## config.mk

```make
export PLATFORM = asap7
export DESIGN_NAME = scaler_vout_wall
export DESIGN_NICKNAME = d
export VERILOG_FILES = /design/src/rtl/scaler_vout_wall.sv
export SDC_FILE = /design/constraint.sdc
export NUM_CORES = 1
export LEC_CHECK = 0
export BUFFER_PORTS_ARGS = -buffer_cell BUFx2_ASAP7_75t_R
export CAP_MARGIN = 0
export CORE_ASPECT_RATIO = 0.5
export CORE_MARGIN = 1.5
export CORE_UTILIZATION = 39
export CORNER = BC
export DETAILED_ROUTE_END_ITERATION = 6
export PLACE_DENSITY = 0.63
export SLEW_MARGIN = 20
export SYNTH_ARGS = -nofsm -noshare
export SYNTH_HDL_FRONTEND = slang
export SYNTH_SLANG_ARGS = --single-unit
```

## constraint.sdc

```tcl
# times in ps, capacitances in fF
create_clock -name core_clk -period 283 [get_ports core_clk]
set_input_delay 0 -clock core_clk [delete_from_list [all_inputs] [get_ports core_clk]]
set_output_delay 0 -clock core_clk [all_outputs]
set_load 2 [all_outputs]
```

## src/rtl/scaler_vout_wall.sv

```systemverilog
// Write side of the scaler output ping-pong line buffer.
// Scaled pixels arrive on a valid/ready stream. Each line of des_h beats is
// written into the PING or PONG BRAM. The block tells the reader when a full
// line is waiting, and frees a buffer when the reader pulses rdone.
//
// Handshake: a beat transfers on any rising edge where s_axis_valid and
// s_axis_ready are both 1. s_axis_ready is decoded from registers only and
// never looks at s_axis_valid. The producer must hold pixel/eol steady while
// valid is 1 and ready is 0.
module scaler_vout_wall #(
    parameter int PIXEL_NUM          = 1,
    parameter int IMG_H_MAX          = 1920,
    parameter int IMG_V_MAX          = 1080,
    parameter int IMG_H_BITWIDTH     = $clog2(IMG_H_MAX),
    parameter int IMG_V_BITWIDTH     = $clog2(IMG_V_MAX),
    parameter int BRAM_ADDR_BITWIDTH = 11,
    parameter int BRAM_DATA_BITWIDTH = 8
) (
    input  logic                                      core_clk,
    input  logic                                      core_rst,
    input  logic                                      core_start,
    input  logic [IMG_H_BITWIDTH-1:0]                 core_arg_img_des_h,
    input  logic [IMG_V_BITWIDTH-1:0]                 core_arg_img_des_v,
    input  logic                                      s_axis_valid,
    output logic                                      s_axis_ready,
    input  logic [BRAM_DATA_BITWIDTH*PIXEL_NUM-1:0]   s_axis_pixel,
    input  logic                                      s_axis_eol,
    output logic [2*PIXEL_NUM-1:0]                    ena,
    output logic [BRAM_ADDR_BITWIDTH-1:0]             addra,
    output logic [2*BRAM_DATA_BITWIDTH*PIXEL_NUM-1:0] dina,
    input  logic                                      rdone,
    output logic [PIXEL_NUM-1:0]                      rempty,
    output logic                                      wr_done,
    output logic                                      eol_err
);

    localparam logic [1:0] ST_IDLE   = 2'd0;
    localparam logic [1:0] ST_LINE   = 2'd1;
    localparam logic [1:0] ST_COMMIT = 2'd2;
    localparam logic [1:0] ST_DONE   = 2'd3;

    localparam logic PING = 1'b0;
    localparam logic PONG = 1'b1;

    logic [1:0]                state;
    logic [1:0]                full;
    logic                      wsel;
    logic                      rsel;
    logic [IMG_H_BITWIDTH-1:0] h_cnt;
    logic [IMG_V_BITWIDTH-1:0] v_cnt;
    logic [IMG_H_BITWIDTH-1:0] des_h;
    logic [IMG_V_BITWIDTH-1:0] des_v;

    logic                      accept;
    logic                      last_beat;
    logic                      last_line;
    logic                      rdone_ok;
    logic                      commit;
    logic                      args_zero;
    logic [1:0]                full_n;
    logic                      rsel_n;

    // Ready only while filling a line whose target buffer is free
    assign s_axis_ready = (state == ST_LINE) && !full[wsel];
    assign accept       = s_axis_valid && s_axis_ready;
    assign last_beat    = (h_cnt == des_h - IMG_H_BITWIDTH'(1));
    assign last_line    = (v_cnt == des_v - IMG_V_BITWIDTH'(1));
    assign commit       = (state == ST_COMMIT);
    // An rdone aimed at an empty buffer is a stray pulse and is dropped
    assign rdone_ok     = rdone && full[rsel];
    assign args_zero    = (core_arg_img_des_h == '0) || (core_arg_img_des_v == '0);

    // Next occupancy: commit fills the write buffer, rdone frees the read buffer
    always_comb begin
        full_n = full;
        rsel_n = rsel;
        if (commit) begin
            full_n[wsel] = 1'b1;
        end
        if (rdone_ok) begin
            full_n[rsel] = 1'b0;
            rsel_n       = ~rsel;
        end
    end

    // Occupancy, buffer selectors and the registered line-available flag
    always_ff @(posedge core_clk or posedge core_rst) begin
        if (core_rst) begin
            full   <= 2'b00;
            wsel   <= PING;
            rsel   <= PING;
            rempty <= '0;
        end else begin
            full   <= full_n;
            rsel   <= rsel_n;
            rempty <= {PIXEL_NUM{full_n[rsel_n]}};
            if (commit) begin
                wsel <= ~wsel;
            end
        end
    end

    // Frame sequencing: argument latch, beat/line counters, wr_done pulse
    always_ff @(posedge core_clk or posedge core_rst) begin
        if (core_rst) begin
            state   <= ST_IDLE;
            h_cnt   <= '0;
            v_cnt   <= '0;
            des_h   <= '0;
            des_v   <= '0;
            wr_done <= 1'b0;
        end else begin
            wr_done <= 1'b0;
            case (state)
                ST_IDLE: begin
                    if (core_start) begin
                        des_h <= core_arg_img_des_h;
                        des_v <= core_arg_img_des_v;
                        h_cnt <= '0;
                        v_cnt <= '0;
                        if (args_zero) begin
                            // Empty frame: nothing to write, report completion at once
                            state   <= ST_DONE;
                            wr_done <= 1'b1;
                        end else begin
                            state <= ST_LINE;
                        end
                    end
                end
                ST_LINE: begin
                    if (accept) begin
                        if (last_beat) begin
                            h_cnt <= '0;
                            state <= ST_COMMIT;
                            if (last_line) begin
                                wr_done <= 1'b1;
                            end
                        end else begin
                            h_cnt <= h_cnt + IMG_H_BITWIDTH'(1);
                        end
                    end
                end
                ST_COMMIT: begin
                    v_cnt <= v_cnt + IMG_V_BITWIDTH'(1);
                    state <= last_line ? ST_DONE : ST_LINE;
                end
                default: begin
                    // Stay here until the reader has drained both buffers
                    if (full == 2'b00) begin
                        state <= ST_IDLE;
                    end
                end
            endcase
        end
    end

    // BRAM write port, one cycle behind the accepted beat; eol cross-check
    always_ff @(posedge core_clk or posedge core_rst) begin
        if (core_rst) begin
            ena     <= '0;
            addra   <= '0;
            dina    <= '0;
            eol_err <= 1'b0;
        end else begin
            ena <= '0;
            if (accept) begin
                addra <= BRAM_ADDR_BITWIDTH'(h_cnt);
                for (int j = 0; j < PIXEL_NUM; j++) begin
                    ena[2*j +: 2] <= (wsel == PING) ? 2'b01 : 2'b10;
                    dina[(2*j)*BRAM_DATA_BITWIDTH +: BRAM_DATA_BITWIDTH] <=
                        s_axis_pixel[j*BRAM_DATA_BITWIDTH +: BRAM_DATA_BITWIDTH];
                    dina[(2*j+1)*BRAM_DATA_BITWIDTH +: BRAM_DATA_BITWIDTH] <=
                        s_axis_pixel[j*BRAM_DATA_BITWIDTH +: BRAM_DATA_BITWIDTH];
                end
                // Framing always follows h_cnt; a disagreeing eol is only flagged
                if (s_axis_eol != last_beat) begin
                    eol_err <= 1'b1;
                end
            end
        end
    end

endmodule

```

==> flow_metrics.env, run 1 <==
export IMPL_outcome="finished clean"
export IMPL_yosysSeqAreaShare=0.448
export IMPL_rows=32
export IMPL_firstDrtPassIters=3
export IMPL_gp_congestion=0.549
export IMPL_yosys_top_cells_count="DFFASRHQNx1 (74), OA21x2 (51), INVx1 (50)"
export IMPL_hold_slack_ps=1.55
export IMPL_finalCriticalPeriod_ps=275
export IMPL_critical_path_class="reg -> reg"
export IMPL_area_growth_pct=30.1
export IMPL_fin_skew_ps=3.39
export IMPL_cp_max_fo=6
export IMPL_drive_gt1_frac=0.496
export IMPL_grt_overflow=0
export IMPL_place_hpwl_um=887
export IMPL_cp_end_kind="flop"
export IMPL_synth_top_area_frac=0.448
export IMPL_drt_iter0_drc=101
export IMPL_clk_pin_slew_worst_paths_ps=18
export IMPL_finalWirelength_mm=1.27
export IMPL_numCtsBuffers=9
export IMPL_cp_required_ps=316
export IMPL_clock_fmax_mhz=3640
export IMPL_synth_cell_type_count=40
export IMPL_via_per_inst=6.27
export IMPL_clkLatencyLatePin_ps=47
export IMPL_antenna_cells=0
export IMPL_holdCritPathClass="in -> reg"
export IMPL_nets=713
export IMPL_period_share=0.970
export IMPL_clk_path_buf_depth=2
export IMPL_peakVddDrop_mv=6.53
export IMPL_synth_async_sr_flop_share=1.00
export IMPL_grt_pass1_vias=4380
export IMPL_core_area_um2=154
export IMPL_cp_slowest_cell="DFFASRHQNx1"
export IMPL_cts_sinks=74
export IMPL_power_density_nw_per_um2=28700
export IMPL_cts_tree="built"
export IMPL_netlist_instances=428
export IMPL_critPathBufInv=1
export IMPL_start_util=0.406
export IMPL_max_slew_margin=0.602
export IMPL_drt_antenna_violating_nets=0
export IMPL_ys_flop_type="DFFASRHQNx1"
export IMPL_fin_tns_setup_ps=0
export IMPL_timing_final_hold_violations=0
export IMPL_port_buffers=68
export IMPL_yosysMostFrequentCell="DFFASRHQNx1"
export IMPL_p_leak_nw=44.6
export IMPL_max_stage_delay_ps=55
export IMPL_synth_top_area_cell="DFFASRHQNx1"
export IMPL_cts_resized=0
export IMPL_maxCapViolCount=0
export IMPL_yosys_warnings=1
export IMPL_rsz0062_at_grt="no"
export IMPL_dieHeight_um=12.0
export IMPL_synth_area_leaders="DFFASRHQNx1 (45%), OA21x2 (8.3%), NAND2x1 (5.9%), XNOR2x2 (5.1%), XOR2x2 (3.8%)"
export IMPL_drv_slew=0
export IMPL_nFillCells=856
export IMPL_worstPathCellList="AND4x2, AND4x2, XNOR2x2, OR3x1, OR5x1, OR3x1, NAND3x1, BUFx2"
export IMPL_h_tree_depth=3
export IMPL_avgSynthCellArea_um2=0.146
export IMPL_wl_per_cell_um=1.71
export IMPL_crit_family="simple AND/OR/NAND/NOR gates"
export IMPL_setup_viol=0
export IMPL_tightest_slew_ps=128
export IMPL_drc=0
export IMPL_start_kind="flop"
export IMPL_grt_pass1_wl_mm=2.07
export IMPL_via_count=4671
export IMPL_ys_ff_latch=74
export IMPL_hold_path_cell_count=5
export IMPL_track_usage=0.0637
export IMPL_worst_path_stages=8
export IMPL_grt_max_degree=49
export IMPL_reg2reg_depth=8
export IMPL_die_x_um=20.9
export IMPL_root_buffer="BUFx4"
export IMPL_pin_count=69
export IMPL_syn_cell_area_um2=62.6
export IMPL_arrival_ps=307
export IMPL_die_area_um2=250
## state kept, by name, summed over array words and instances (netlist names)
| name | cells |
|---|---|
| rsel | 1 |
| wr_done | 1 |
| ena | 2 |
| eol_err | 1 |
| dina | 8 |
| state | 2 |
| des_v | 11 |
| wsel | 1 |
| des_h | 11 |
| v_cnt | 11 |
| addra | 11 |
| rempty | 1 |
| full | 2 |
| h_cnt | 11 |
## cell families after synthesis
group,after synthesis,share of synthesized area
and+or+nand+nor,140,0.220
AOI/OAI and AO/OA,100,0.171
buffers and inverters,77,0.0684
DFF,74,0.448
xor gates and xnor gates,36,0.0924
other,1,0.000698
## path summary, 6_finish.rpt
check                      endpoint             startpoint  slack (ps)
max                         eol_err               des_h[0]           8
min                        des_v[4]  core_arg_img_des_v[4]           2
max reg2reg                 eol_err               des_h[0]           8
min reg2reg                addra[0]               addra[0]          40
max in group asynchronous  v_cnt[4]               core_rst         211
min in group asynchronous  h_cnt[3]               core_rst          11
## what timing repair did
| item | CTS | global route |
|---|---|---|
| hold buffers | 105 | 1 |
| setup buffers | 0 | 3 |
| endpoints found under the setup margin | 0 | 1 |
| hold endpoints to repair | 74 | 1 |
## cell usage in the layout, fill, tap and decap left out, types with 2 or more instances in the layout
master / instances
AND2x2: 11
AND2x4: 5
AND3x1: 15
AND3x2: 4
AND4x1: 4
AND4x2: 4
AND5x1: 4
AO21x1: 18
AO32x1: 3
AOI21x1: 7
BUFx2: 177
BUFx3: 16
BUFx4: 9
BUFx6f: 2
DFFASRHQNx1: 74
INVx1: 49
INVx3: 2
NAND2x1: 42
NAND3x1: 3
NOR2x1: 2
NOR3x1: 2
OA21x2: 51
OA31x2: 2
OAI21x1: 13
OR2x2: 10
OR3x1: 15
OR3x4: 2
OR4x1: 9
OR5x1: 5
TIEHIx1: 74
XNOR2x2: 20
XOR2x2: 15
## through the flow
step	worst slack, ps	power (mW)	utilization	instances	instance area, µm²
final	8.38	2.34	0.528	745	81.5
after global routing	1.64	2.43	0.528	745	81.5
after CTS	6.26	2.34	0.526	741	81.2
after detailed placement	18.2	1.98	0.466	621	72.0
after global placement	20.0	1.97	0.466	621	72.0
after floorplan	27.5	1.79	-	501	65.8
## area by class of cell
cell class                 count  area (µm²)  area share
tap                           64        1.87      0.0229
multi-input combinational    276        30.3       0.371
clock buffer                  13        1.37      0.0168
sequential                    74        28.1       0.344
timing repair buffer         192        14.4       0.176
clock inverter                 2       0.146     0.00179
inverter                      50        2.20      0.0270
tie                           74        3.24      0.0397
## metal layers
metal / vias to the layer above / routed length [µm] / GRT usage
M7: - / 0 / 0
M6: 0 / 0 / 0
M5: 0 / 58 / 0.0208
M3: 194 / 595 / 0.124
M2: 2584 / 537 / 0.150
M4: 45 / 82 / 0.0173
M1: 1848 / - / -
## worst reg2reg max path: stages (launching register included)
cell         delay, ps
DFFASRHQNx1         55
AND4x2              39
AND4x2              29
XNOR2x2             25
OR3x1               19
OR5x1               39
OR3x1               28
NAND3x1             14
BUFx2               15
## power breakdown
| group | internal [mW] | switching, mW | total [mW] |
|---|---|---|---|
| Clock | 0.117 | 0.136 | 0.253 |
| Combinational | 0.767 | 0.571 | 1.34 |
| Sequential | 0.602 | 0.147 | 0.749 |
| Total | 1.49 | 0.854 | 2.34 |
No activity file was read; power rests on OpenSTA's default activity.
==> inputs of run 2 (changes only) <==
--- a/config.mk
+++ b/config.mk
@@ -12,6 +12,7 @@
 export CORE_UTILIZATION = 39
 export CORNER = BC
 export DETAILED_ROUTE_END_ITERATION = 6
+export HOLD_SLACK_MARGIN = 10.0
 export PLACE_DENSITY = 0.63
 export SLEW_MARGIN = 20
 export SYNTH_ARGS = -nofsm -noshare
==> flow_metrics.env, run 2 (synthesized netlist as in run 1, its figures left out) <==
export IMPL_clk_pin_slew_worst_paths_ps=17
export IMPL_finalWirelength_mm=1.30
export IMPL_via_count=4857
export IMPL_final_common_cell="BUFx2"
export IMPL_rsz0062_at_grt="no"
export IMPL_holdCritPathClass="in -> async"
export IMPL_cp_max_fo=6
export IMPL_drc=0
export IMPL_numCtsBuffers=9
export IMPL_root_buffer="BUFx4"
export IMPL_rows=32
export IMPL_start_util=0.406
export IMPL_grt_pass1_vias=4474
export IMPL_dieHeight_um=12.0
export IMPL_setup_viol=0
export IMPL_gp_congestion=0.549
export IMPL_finalCriticalPeriod_ps=274
export IMPL_cp_slowest_cell="DFFASRHQNx1"
export IMPL_wl_per_cell_um=1.69
export IMPL_peakVddDrop_mv=6.57
export IMPL_period_share=0.970
export IMPL_clock_fmax_mhz=3640
export IMPL_drv_slew=0
export IMPL_arrival_ps=307
export IMPL_power_density_nw_per_um2=28200
export IMPL_h_tree_depth=3
export IMPL_ff_latch_area_um2=28.1
export IMPL_multiInputGateArea_um2=30.3
export IMPL_cts_tree="built"
export IMPL_grt_pass1_wl_mm=2.11
export IMPL_critical_path_class="reg -> reg"
export IMPL_fin_tns_setup_ps=0
export IMPL_final_area_um2=83.5
export IMPL_start_kind="flop"
export IMPL_die_area_um2=250
export IMPL_critPathBufInv=1
export IMPL_tightest_slew_ps=128
export IMPL_grt_max_degree=49
export IMPL_pin_count=69
export IMPL_grt_overflow=0
export IMPL_antenna_cells=0
export IMPL_place_hpwl_um=887
export IMPL_reg2reg_depth=8
export IMPL_area_growth_pct=33.3
export IMPL_via_per_inst=6.29
export IMPL_crit_family="simple AND/OR/NAND/NOR gates"
export IMPL_track_usage=0.0651
export IMPL_core_area_um2=154
export IMPL_drive_gt1_frac=0.516
export IMPL_maxCapViolCount=0
export IMPL_max_slew_margin=0.600
export IMPL_cts_resized=0
export IMPL_port_buffers=68
export IMPL_firstDrtPassIters=4
export IMPL_cp_end_kind="flop"
export IMPL_clkLatencyLatePin_ps=46
export IMPL_worstPathCellList="AND4x2, AND4x2, XNOR2x2, OR3x1, OR5x1, OR3x1, NAND3x1, BUFx2"
export IMPL_final_util=0.541
export IMPL_cts_sinks=74
export IMPL_layout_common_cells="BUFx2 (204), DFFASRHQNx1 (74), TIEHIx1 (74)"
export IMPL_postPlaceCellArea_um2=72.0
export IMPL_worst_path_stages=8
export IMPL_nFillCells=847
export IMPL_fin_skew_ps=2.76
export IMPL_nets=740
export IMPL_cp_required_ps=316
export IMPL_drt_iter0_drc=104
export IMPL_die_x_um=20.9
export IMPL_clk_path_buf_depth=2
export IMPL_p_leak_nw=45.9
export IMPL_drt_antenna_violating_nets=0
export IMPL_outcome="finished clean"
export IMPL_max_stage_delay_ps=55
export IMPL_finalPower_mw=2.36
export IMPL_timing_final_hold_violations=0
-- run 2: through the flow --
stage	cells	setup WS, ps	hold WS, ps
3_3_place_gp	621	20.0	17.2
6_report	772	8.63	7.92
2_1_floorplan	501	27.5	4.15
3_5_place_dp	621	18.2	17.4
5_1_grt	772	1.64	10.2
4_1_cts	764	6.26	2.57
-- run 2: cell type report --
type                    count  area share
clock inverters             2     0.00175
repair buffers            219       0.196
tie cells                  74      0.0388
inverters                  50      0.0264
multi-input cells         276       0.362
flip-flops and latches     74       0.336
well taps                  64      0.0224
clock buffers              13      0.0164
-- run 2: path summary, 6_finish.rpt --
kind | from | end | slack, ps
worst max-delay path | des_h[0] | eol_err | 9
worst min-delay path | core_rst | ena[0] | 8
worst max register to register | des_h[0] | eol_err | 9
worst min register to register | addra[0] | addra[0] | 40
max in group asynchronous | core_rst | des_h[7] | 231
min in group core_clk | s_axis_valid | addra[0] | 10
-- run 2: report_power, final --
part           internal [mW]  total [mW]  switching, mW
logic                  0.778        1.35          0.575
clock network          0.117       0.254          0.137
registers              0.602       0.750          0.148
total                   1.50        2.36          0.859
-- run 2: layer usage --
layer / GRT usage / vias to the layer above / routed length, µm
M4: 0.0166 / 48 / 83
M7: 0 / - / 0
M6: 0 / 0 / 0
M1: - / 1902 / -
M3: 0.128 / 211 / 609
M5: 0.0201 / 0 / 58
M2: 0.153 / 2696 / 551
-- run 2: repair_timing --
item / 4_1_cts / 5_1_grt
endpoints found under the hold margin: 78 / 5
setup endpoints to repair: 0 / 1
hold buffers: 128 / 5
setup buffers: 0 / 3
-- run 2: tightest hold or removal path: cells and delay by family --
kind,cells,cell delay [ps]
buffers and inverters,6,76
